==> src/rtl/adder_pkg.sv <==
// Shared operand/sum types for the adder and the blocks that feed it.
package adder_pkg;

    localparam int OPW = 16;

    typedef logic [OPW-1:0] operand_t;
    typedef logic [OPW:0]   sum_t;

    // One queued operand pair; a occupies the upper half when packed.
    typedef struct packed {
        operand_t a;
        operand_t b;
    } pair_t;

endpackage

==> src/rtl/adder_fifo.sv <==
// Synchronous FIFO with asynchronous reset. Pointers carry one extra bit so
// that full and empty can be told apart when the index bits match.
module adder_fifo #(
    parameter int WIDTH = 32,
    parameter int DEPTH = 4
) (
    input  logic                     clk,
    input  logic                     rst,
    input  logic                     push,
    input  logic [WIDTH-1:0]         wdata,
    input  logic                     pop,
    output logic [WIDTH-1:0]         rdata,
    output logic                     full,
    output logic                     empty,
    output logic [$clog2(DEPTH):0]   count
);

    localparam int AW = $clog2(DEPTH);

    logic [WIDTH-1:0] mem [DEPTH];
    logic [AW:0]      wptr;
    logic [AW:0]      rptr;
    logic             do_push;
    logic             do_pop;

    // A push into a full FIFO is dropped even if a pop happens in the same cycle.
    assign do_push = push && !full;
    assign do_pop  = pop && !empty;

    assign empty = (wptr == rptr);
    assign full  = (wptr[AW] != rptr[AW]) && (wptr[AW-1:0] == rptr[AW-1:0]);
    assign count = wptr - rptr;
    assign rdata = mem[rptr[AW-1:0]];

    // Pointer update; both wrap naturally modulo 2*DEPTH.
    always_ff @(posedge clk or posedge rst) begin
        if (rst) begin
            wptr <= '0;
            rptr <= '0;
        end else begin
            if (do_push) wptr <= wptr + 1'b1;
            if (do_pop)  rptr <= rptr + 1'b1;
        end
    end

    // Storage array; contents are don't-care until written, so no reset.
    always_ff @(posedge clk) begin
        if (do_push) mem[wptr[AW-1:0]] <= wdata;
    end

endmodule

==> src/rtl/adder_feeder.sv <==
// Feeds operand pairs to an external fixed-latency adder and collects its
// sums in order. Issue is credit-limited so that every sum in flight is
// guaranteed a slot in the result FIFO when it comes back.
module adder_feeder
    import adder_pkg::*;
#(
    parameter int DEPTH     = 4,
    parameter int ADDER_LAT = 1
) (
    input  logic                   clk,
    input  logic                   rst,
    input  logic                   in_valid,
    output logic                   in_ready,
    input  logic [OPW-1:0]         in_a,
    input  logic [OPW-1:0]         in_b,
    output logic [OPW-1:0]         o_a,
    output logic [OPW-1:0]         o_b,
    input  logic [OPW:0]           i_sum,
    output logic                   out_valid,
    input  logic                   out_ready,
    output logic [OPW:0]           out_sum,
    output logic [$clog2(DEPTH):0] level
);

    localparam int AW = $clog2(DEPTH);
    localparam logic [AW+1:0] LIMIT = DEPTH[AW+1:0];

    pair_t          in_pair;
    pair_t          head_pair;
    logic           op_full;
    logic           op_empty;
    logic [AW:0]    op_count;
    logic           push_op;

    sum_t           res_head;
    logic           res_full;
    logic           res_empty;
    logic [AW:0]    res_count;

    logic [ADDER_LAT:0] pipe;
    logic [AW:0]        inflight;
    logic [AW+1:0]      committed;
    logic               issue;
    logic               capture;

    // Handshake: a pair moves on a rising edge where in_valid && in_ready,
    // a result moves where out_valid && out_ready; neither side may make
    // its valid depend on the other side's ready.
    assign in_pair  = {in_a, in_b};
    assign in_ready = !op_full && !rst;
    assign push_op  = in_valid && in_ready;

    // Results already stored plus sums still in the adder must stay within
    // the result FIFO, otherwise a returning sum could find no room.
    assign committed = {1'b0, res_count} + {1'b0, inflight};
    assign issue     = !op_empty && (committed < LIMIT);
    assign capture   = pipe[ADDER_LAT];

    assign out_valid = !res_empty;
    assign out_sum   = out_valid ? res_head : '0;
    assign level     = op_count;

    adder_fifo #(
        .WIDTH ($bits(pair_t)),
        .DEPTH (DEPTH)
    ) u_op_fifo (
        .clk   (clk),
        .rst   (rst),
        .push  (push_op),
        .wdata (in_pair),
        .pop   (issue),
        .rdata (head_pair),
        .full  (op_full),
        .empty (op_empty),
        .count (op_count)
    );

    adder_fifo #(
        .WIDTH ($bits(sum_t)),
        .DEPTH (DEPTH)
    ) u_res_fifo (
        .clk   (clk),
        .rst   (rst),
        .push  (capture),
        .wdata (i_sum),
        .pop   (out_ready),
        .rdata (res_head),
        .full  (res_full),
        .empty (res_empty),
        .count (res_count)
    );

    // Valid pipe: a tag tracks each issued pair until its sum is due on i_sum.
    always_ff @(posedge clk or posedge rst) begin
        if (rst) begin
            pipe <= '0;
        end else begin
            pipe[0] <= issue;
            for (int i = 1; i <= ADDER_LAT; i++) begin
                pipe[i] <= pipe[i-1];
            end
        end
    end

    // Count of tags in the pipe; issue and capture together cancel out.
    always_ff @(posedge clk or posedge rst) begin
        if (rst) begin
            inflight <= '0;
        end else begin
            case ({issue, capture})
                2'b10:   inflight <= inflight + 1'b1;
                2'b01:   inflight <= inflight - 1'b1;
                default: inflight <= inflight;
            endcase
        end
    end

    // Operand registers toward the adder; zero whenever nothing is issued.
    always_ff @(posedge clk or posedge rst) begin
        if (rst) begin
            o_a <= '0;
            o_b <= '0;
        end else if (issue) begin
            o_a <= head_pair.a;
            o_b <= head_pair.b;
        end else begin
            o_a <= '0;
            o_b <= '0;
        end
    end

    // The credit scheme must make a capture into a full result FIFO impossible.
    assert property (@(posedge clk) disable iff (rst) capture |-> !res_full);

endmodule

==> config.mk <==
export PLATFORM = asap7
export DESIGN_NAME = adder_feeder
export DESIGN_NICKNAME = d
export VERILOG_FILES = /design/src/rtl/adder_pkg.sv /design/src/rtl/adder_fifo.sv /design/src/rtl/adder_feeder.sv
export SDC_FILE = /design/constraint.sdc
export NUM_CORES = 1
export LEC_CHECK = 0
export BUFFER_PORTS_ARGS = -buffer_cell BUFx2_ASAP7_75t_R
export CORE_MARGIN = 1
export CORE_UTILIZATION = 55
export CORNER = TC
export DETAILED_ROUTE_END_ITERATION = 6
export PLACE_DENSITY = 0.76
export SLEW_MARGIN = 30
export SYNTH_ARGS = -nofsm -noshare
export SYNTH_HDL_FRONTEND = slang
export SYNTH_SLANG_ARGS = --single-unit
==> constraint.sdc <==
# times in ps, capacitances in fF
create_clock -name clk -period 600 [get_ports clk]
set_input_delay 150 -clock clk [delete_from_list [all_inputs] [get_ports clk]]
set_output_delay 150 -clock clk [all_outputs]
set_load 3 [all_outputs]
# Word level (Yosys, flattened, before mapping)
# Memory sizes are Yosys's and may differ from the RTL's.
# Index checks and enable logic that the tools add are counted.
[word_totals]
regBits = 49
mem_bits_rw = 196
inputBits = 53
output_inout_bits = 54
wordCells = 51
n_memories = 2
[mem_list]
columns = ["name", "words", "width", "rd", "rd_ports_with_merged_regs", "wr", "line_no", "text"]
rows = [
  ["u_op_fifo.mem", 4, 32, 1, 0, 1, "adder_fifo.sv:20", "logic [WIDTH-1:0] mem [DEPTH];"],
  ["u_res_fifo.mem", 4, 17, 1, 0, 1, "adder_fifo.sv:20", ""],
]
[op_classes]
addsub = 9
order_cmp = 1
n_eq_ne = 8
muxes = 8
reduce_logical = 15
[op_table]
columns = ["cell", "count"]
rows = [
  ["16-bit two-way mux", 2],
  ["17-bit two-way mux", 1],
  ["3-bit by 1-bit adder with 3-bit output, second input constant", 5],
  ["1-bit logical AND", 9],
  ["3-bit == test", 2],
  ["3-bit case mux with 2 select lines", 1],
  ["3-bit subtractor", 2],
  ["1-bit zero test", 5],
  ["3-bit by 3-bit adder with 4-bit output", 1],
  ["2-bit == test", 2],
  ["4-bit by 3-bit less-than comparator with 1-bit output, second input constant", 1],
  ["1-bit two-way mux", 4],
  ["3-bit by 1-bit subtractor with 3-bit output, second input constant", 1],
  ["2-bit by 1-bit == test with 1-bit output, second input constant", 1],
  ["2-bit == test, second input constant", 1],
  ["1-bit inequality test", 2],
  ["2-bit nonzero test", 1],
]

# Depth between registers and ports, before layout
# Gate-level depths: netlist (run 1).
[depth]
depth_word = 8
depth_mapped = 12
mapped_depth_nobuf = 8

# By module
# Synthesis (run 1) repeated with hierarchy kept, for this count alone.
[unflattened]
hier_cells = 1139
hier_area_um2 = 160.584
[by_module_without_submodules]
columns = ["module", "instances", "cells_each", "area_per_inst_um2", "seq_area_each_um2"]
rows = [
  ["adder_fifo (u_op_fifo)", 1, 625, 87.247, 39.599],
  ["adder_fifo (u_res_fifo)", 1, 351, 49.455, 22.103],
  ["adder_feeder", 1, 163, 23.882, 14.026],
]

# Least setup slack after synthesis (run 1)
# Ideal clock, no wire load.
[synth_path]
path_type = "input-to-output"
start = "input port rst"
end = "output port in_ready"
t_arrival_ps = 379.1
t_required_ps = 450.0
slack_ps = 70.9
stages = 2
path_buffers = 0
path_cell_list = "INVx1 > OA31x2"
[synth_via]
elab_chain_len = 2
[synth_lines]
columns = ["element", "line_no", "text"]
rows = [
  ["start, declared", "adder_feeder.sv:11", "input logic rst,"],
  ["1-bit zero test (no line)", "n/a", ""],
  ["1-bit logical AND", "adder_feeder.sv:50", "assign in_ready = !op_full && !rst;"],
  ["end, declared", "adder_feeder.sv:13", "output logic in_ready,"],
]
# Every way passes these cells.

# Worst setup path after layout (run 1)
[layout_path]
start = "register u_res_fifo.rptr[0]"
end = "output port out_sum[12]"
[layout_via]
elab_chain_len = 2
word_cells_on_any_way = 3
cone_classes = "1 x eq/ne; 1 x mux; 1 x memory"
[layout_lines]
columns = ["element", "line_no", "text"]
rows = [
  ["start, declared", "adder_fifo.sv:22", "logic [AW:0] rptr;"],
  ["start signal, assigned", "adder_fifo.sv:42", "if (do_pop) rptr <= rptr + 1'b1;"],
  ["memory read 4 x 17 bit / 3-bit == test (equally long branches)", "n/a", ""],
  ["17-bit two-way mux *", "adder_feeder.sv:60", "assign out_sum = out_valid ? res_head : '0;"],
  ["end, declared", "adder_feeder.sv:21", "output logic [OPW:0] out_sum,"],
]
# Mark *: on every way between the ends. The rest lies on a longest branch, timed or not.

==> impl_metrics.tcl, run 1 <==
set metrics [dict create \
    tightest_slew_ps 224 \
    cp_slowest_cell "DFFASRHQNx1" \
    seq_area_frac_synth_pct 47.9 \
    cts_buffers 29 \
    p_leak_nw 131 \
    fin_setup_tns_ps 0 \
    routedWlPerCell_um 1.79 \
    rows 62 \
    synth.area.top_cells "DFFHQNx1 36%, DFFASRHQNx1 12%, NOR2x1 11%, AO21x1 8.0%, OA211x2 7.3%" \
    first_pass_iters 4 \
    critPathKind "flop to primary output" \
    grt_overflow 0 \
    crit_path_end_kind "primary output" \
    finalHoldViolCount 0 \
    fp.dieH_um 19.0 \
    grt_pass1_wl_um 4170 \
    cp_top_family "flip-flops" \
    cts.clk_slew.worst_paths_ps 16 \
    syn-cell-area_sq_um 158 \
    rsz0062_at_grt "false" \
    drive_gt1_share_pct 31.6 \
    cts_resized 0 \
    drt-m2-wl_um 1040 \
    yosys.area.top_type "DFFHQNx1" \
    cp_max_fo 20 \
    wl_m3_um 1220 \
    yosysMostFrequentCell "NOR2x1" \
    crit_path_start_kind "flop" \
    dpl_cell_area_sq_um 165 \
    ios 107 \
    start_util_pct 55.9 \
    ctsHoldBuffers 0 \
    dp_hpwl_um 1550 \
    status "finished, final reports clean" \
    final_nets 1342 \
    htreeDepth 1 \
    synth_top_area_share_pct 36.1 \
    power.total_mw 2.61 \
    cts_tree "built" \
    final_antenna_net_count 0 \
    crit_path_cell_trace "XOR2x2, OR3x1, OA21x2, BUFx2" \
    top_layer "M5" \
    cts_setup_buffers 0 \
    wl_um 2570 \
    grt_use_total_pct 8.59 \
    diodes 0 \
    worstPathRequired_ps 450 \
    worst-path-buf-inv 1 \
    fp.coreArea_sq_um 283 \
    fp.dieW_um 19.0 \
    drc 0 \
    arrival_ps 413 \
    critPathMaxStageDelay_ps 108 \
    max-vdd-ir-drop_mv 5.46 \
    gp_congestion 0.539 \
    grt_max_degree 95 \
    syn_to_final_growth_pct 8.94 \
    synth-async-reset-ratio_pct 20.0 \
    fin_crit_sh_pct 93.9 \
    min_path_type "flop to flop" \
    hold_ws_ps 43.6 \
    clock_skew_ps 8.85 \
    drtIter0Drc 237 \
    slew_violations 0 \
    yosysWarnings 1 \
    cts.sinks 245 \
    placedCellCount 1380 \
    synth-seq-cells 245 \
    die-area_sq_um 360 \
    clock_path_buffers 3 \
    clock_latency_ps 101 \
    cap_violations 0 \
    portBuffers 106 \
    viasPerCell 6.65 \
    fmax_mhz 1770 \
    stdcell_area_sq_um 172 \
    period_needed_ps 563 \
    syn_inst 1172 \
    setup_violations 0 \
    grt_pass1_vias 8802 \
    root_buffer "BUFx4" \
    avgSynthCellArea_sq_um 0.135 \
    slew_headroom_pct 29.9 \
    synth_ff_type "DFFHQNx1" \
    finalNonFillerCells 1434 \
    wl_m4_um 224 \
    ys_types 32 \
    synth_common_cells "198 x NOR2x1, 196 x DFFHQNx1, 144 x AO21x1, 144 x INVx1" \
    power_per_cell_area_nw_per_um2 15100 \
    vias 9543 \
]
## layer usage
layer  global-route usage (%)  up-vias
M1                          -     3953
M2                       20.0     5071
M3                       17.4      430
M4                       2.20       89
M5                       2.25        0
M6                          0        0
M7                          0        -
## path summary, 6_finish.rpt
path,endpoint,from,slack [ps],depth (start not counted)
min in group asynchronous,o_b[6]$_DFF_PP0_,rst,106,3
setup reg to reg,inflight[1]$_DFFE_PP0P_,u_res_fifo.rptr[0]$_DFFE_PP0P_,123,8
max in group asynchronous,o_a[10]$_DFF_PP0_,rst,448,3
hold reg to reg,pipe[1]$_DFF_PP0_,pipe[0]$_DFF_PP0_,44,1
hold / removal,pipe[1]$_DFF_PP0_,pipe[0]$_DFF_PP0_,44,1
setup / recovery,out_sum[12],u_res_fifo.rptr[0]$_DFFE_PP0P_,37,4
## flip-flops by register name (all words and copies together), names as in the netlist
| name | flops |
|---|---|
| u_res_fifo.rptr | 3 |
| u_op_fifo.wptr | 3 |
| inflight | 3 |
| u_op_fifo.mem | 128 |
| o_a | 16 |
| u_res_fifo.mem | 68 |
| pipe | 2 |
| o_b | 16 |
| u_op_fifo.rptr | 3 |
| u_res_fifo.wptr | 3 |
## kinds of logic (layout without fill, tap and decap cells)
kind of cell	count (synthesis)	after routing	synth area share, %
AO/OA/AOI/OAI	351	351	22.3
adder cells (fa/ha/maj)	2	2	0.258
AND/OR/NAND/NOR	322	322	18.1
flip-flops	245	245	47.9
XOR/XNOR	23	23	2.33
other	1	49	0.0276
buffers and inverters	228	318	9.10
## area by class of cell
class	instances	area [sq um]
flip-flops and latches	245	75.7
clock inverters	3	0.262
well taps	124	3.62
multi-input cells	698	68.1
tie cells	49	2.14
inverters	145	6.37
fillers	1505	111
clock buffers	51	7.16
repair buffers	119	9.04
## report_power, final
part	switching, mW	internal, mW	total [mW]	leakage [nW]
logic	0.528	0.641	1.17	69.2
registers	0.175	0.875	1.05	52.7
clock network	0.169	0.219	0.388	9.57
## worst register-to-register path, delay by kind of cell, from the launching register on
kind            cells  stage delay, ps
xor+xnor            1              24
compound gates      2              82
simple gates        2              88
buf+inv             2             107
flops               1             108
fa+ha+maj           1              51
## cells in the final DEF (no fill, tap or decap), types with 6 or more instances in the layout
master       instances
XNOR2x2             15
AND2x2               6
OA21x2              49
DFFHQNx1           196
NOR2x1             198
DFFASRHQNx1         49
TIEHIx1             49
AND3x1               8
BUFx3               10
XOR2x2               8
BUFx8               29
INVx1              143
AO21x2              56
OA211x2             99
NAND2x1             99
BUFx2              120
AO21x1             144
## stage by stage
step / setup slack [ps] / util, %
global route: 16.9 / 60.9
floorplan: 70.9 / -
finish: 36.5 / 60.9
CTS: 33.0 / 60.9
detailed placement: 127 / 58.3
global placement: 133 / 58.3
(Power assumes the default switching activity.)
==> run 2, diff against run 1 <==
--- a/config.mk
+++ b/config.mk
@@ -6,11 +6,13 @@
 export NUM_CORES = 1
 export LEC_CHECK = 0
 export BUFFER_PORTS_ARGS = -buffer_cell BUFx2_ASAP7_75t_R
+export CELL_PAD_IN_SITES_DETAIL_PLACEMENT = 1
+export CELL_PAD_IN_SITES_GLOBAL_PLACEMENT = 1
 export CORE_MARGIN = 1
-export CORE_UTILIZATION = 55
+export CORE_UTILIZATION = 48
 export CORNER = TC
 export DETAILED_ROUTE_END_ITERATION = 6
-export PLACE_DENSITY = 0.76
+export PLACE_DENSITY_LB_ADDON = 0.1
 export SLEW_MARGIN = 30
 export SYNTH_ARGS = -nofsm -noshare
 export SYNTH_HDL_FRONTEND = slang
==> run 2 against run 1 <==
  * Die area rose by 13%
  * Cell count rose by 0.77%
  * Clock power rose by 8.0%
  * Sequential power barely moved
  * Critical path depth did not move
  * Clock skew rose by 0.39 ps
  * Via count rose by 2.0%
  * Hold slack improved by 3.2 ps
  * Sequential share of layout area fell by 0.58 points
  * Largest cell class unchanged
==> impl_metrics.tcl, run 2 (synthesis gave the netlist of run 1 again) <==
set metrics [dict create \
    slew_violations 0 \
    tightest_slew_ps 187 \
    final_common_cell "NOR2x1" \
    finalNonFillerCells 1445 \
    clock_latency_ps 103 \
    gp_congestion 0.538 \
    max-vdd-ir-drop_mv 4.02 \
    arrival_ps 419 \
    setup_violations 0 \
    post-place-ws_ps 120 \
    routedWlPerCell_um 2.00 \
    ctsHoldBuffers 0 \
    hold_ws_ps 46.8 \
    drt-m2-wl_um 1250 \
    p_leak_nw 135 \
    grt_use_m4_pct 1.95 \
    grt_overflow 0 \
    viasPerCell 6.74 \
    grt_pass1_vias 9281 \
    grt_util_m3_pct 17.1 \
    final_nets 1346 \
    fin_ws_ps 31.0 \
    power_per_cell_area_nw_per_um2 15300 \
    crit_path_end "out_sum[11]" \
    drive_gt1_share_pct 31.8 \
    rsz0062_at_grt "false" \
    wl_m3_um 1360 \
    period_needed_ps 569 \
    slew_headroom_pct 41.6 \
    r2r-start "u_res_fifo.rptr[0]$_DFFE_PP0P_" \
    reg2regPathDepth 8 \
    fp.dieW_um 20.2 \
    min_path_type "flop to flop" \
    cts_buffers 30 \
    clock_path_buffers 3 \
    cts_setup_buffers 0 \
    reg2reg_to "inflight[1]$_DFFE_PP0P_" \
    grt_pass1_wl_um 4560 \
    root_buffer "BUFx4" \
    drtIter0Drc 150 \
    crit_path_end_kind "primary output" \
    final_cell_mix "198 x NOR2x1, 196 x DFFHQNx1, 144 x AO21x1, 143 x INVx1, 115 x BUFx2" \
    portBuffers 106 \
    wl_um 2890 \
    diodes 0 \
    fmax_mhz 1760 \
    placedCellCount 1387 \
    die-area_sq_um 406 \
    hold_start "pipe[0]$_DFF_PP0_" \
    cts_resized 0 \
    vias 9738 \
    worstPathRequired_ps 450 \
    crit_path_start "u_res_fifo.rptr[0]$_DFFE_PP0P_" \
    clock_skew_ps 9.24 \
    cts.sinks 245 \
    finish.utilization_pct 54.2 \
    htreeDepth 1 \
    grt_max_degree 131 \
    largest_reg_flops 128 \
    crit_path_start_kind "flop" \
    cap_violations 0 \
    fin_crit_sh_pct 94.8 \
    grt_use_total_pct 8.45 \
    rows 66 \
    fp.coreArea_sq_um 322 \
    wl_m4_um 172 \
    fp.dieH_um 20.2 \
    status "finished, final reports clean" \
    cts.clk_slew.worst_paths_ps 16 \
    fill_cells 2205 \
    fin_setup_tns_ps 0 \
    start_util_pct 49.1 \
    drc 0 \
    cts_tree "built" \
    first_pass_iters 3 \
    final_antenna_net_count 0 \
    cp_max_fo 20 \
    dp_hpwl_um 1740 \
    syn_to_final_growth_pct 10.4 \
    finalHoldViolCount 0 \
    critPathKind "flop to primary output" \
    ios 107 \
    rrSetupSlack_ps 115 \
    grtUsagem2_pct 20.1 \
    grt-busiest-layer "M2" \
]
## run 2: cell count changes in the layout (fill, tap and decap cells not counted)
cell / before / now
INVx3: 2 / 0
BUFx2: 120 / 115
BUFx4f: 3 / 7
INVx6: 1 / 0
INVx5: 0 / 1
BUFx24: 0 / 3
BUFx8: 29 / 30
BUFx16f: 0 / 2
BUFx4: 3 / 4
BUFx3: 10 / 9
## run 2: stage by stage
| step | total power, mW | area, sq um |
|---|---|---|
| 2_1_floorplan | 2.12 | 160 |
| 3_3_place_gp | 2.24 | 165 |
| 3_5_place_dp | 2.25 | 165 |
| 4_1_cts | 2.67 | 173 |
| 5_1_grt | 2.78 | 175 |
| 6_report | 2.67 | 175 |
## run 2: layout make-up
| class | instances | area [sq um] | area share [%] |
|---|---|---|---|
| Tie cell | 49 | 2.14 | 1.23 |
| Tap cell | 132 | 3.85 | 2.20 |
| Clock inverter | 1 | 0.102 | 0.0584 |
| Inverter | 145 | 6.37 | 3.65 |
| Multi-Input combinational cell | 698 | 68.1 | 39.0 |
| Sequential cell | 245 | 75.7 | 43.3 |
| Clock buffer | 53 | 7.98 | 4.56 |
| Timing Repair Buffer | 122 | 10.5 | 5.99 |
## run 2: layer usage
metal,vias to the layer above,part of all wire (%)
M5,0,3.7
M7,-,0
M6,0,0
M1,3960,-
M2,5353,43
M4,99,5.9
M3,326,47
## run 2: how the worst min path moves through the flow
| stage | end | depth (start not counted) |
|---|---|---|
| floorplan | pipe[1]$_DFF_PP0_ | 1 |
| global placement | pipe[1]$_DFF_PP0_ | 1 |
| detailed placement | pipe[1]$_DFF_PP0_ | 1 |
| CTS | pipe[1]$_DFF_PP0_ | 1 |
| global route | pipe[1]$_DFF_PP0_ | 1 |
| finish | pipe[1]$_DFF_PP0_ | 1 |
## run 2: critical path: stages, from the launching register on
cell	delay, ps
DFFASRHQNx1	111
XOR2x2	57
OR3x1	77
OA21x2	41
BUFx2	23
## run 2: report_power, final
part,internal (mW),switching (mW),leakage (nW)
registers,0.875,0.179,52.7
clock network,0.247,0.173,10.7
logic,0.662,0.537,71.6
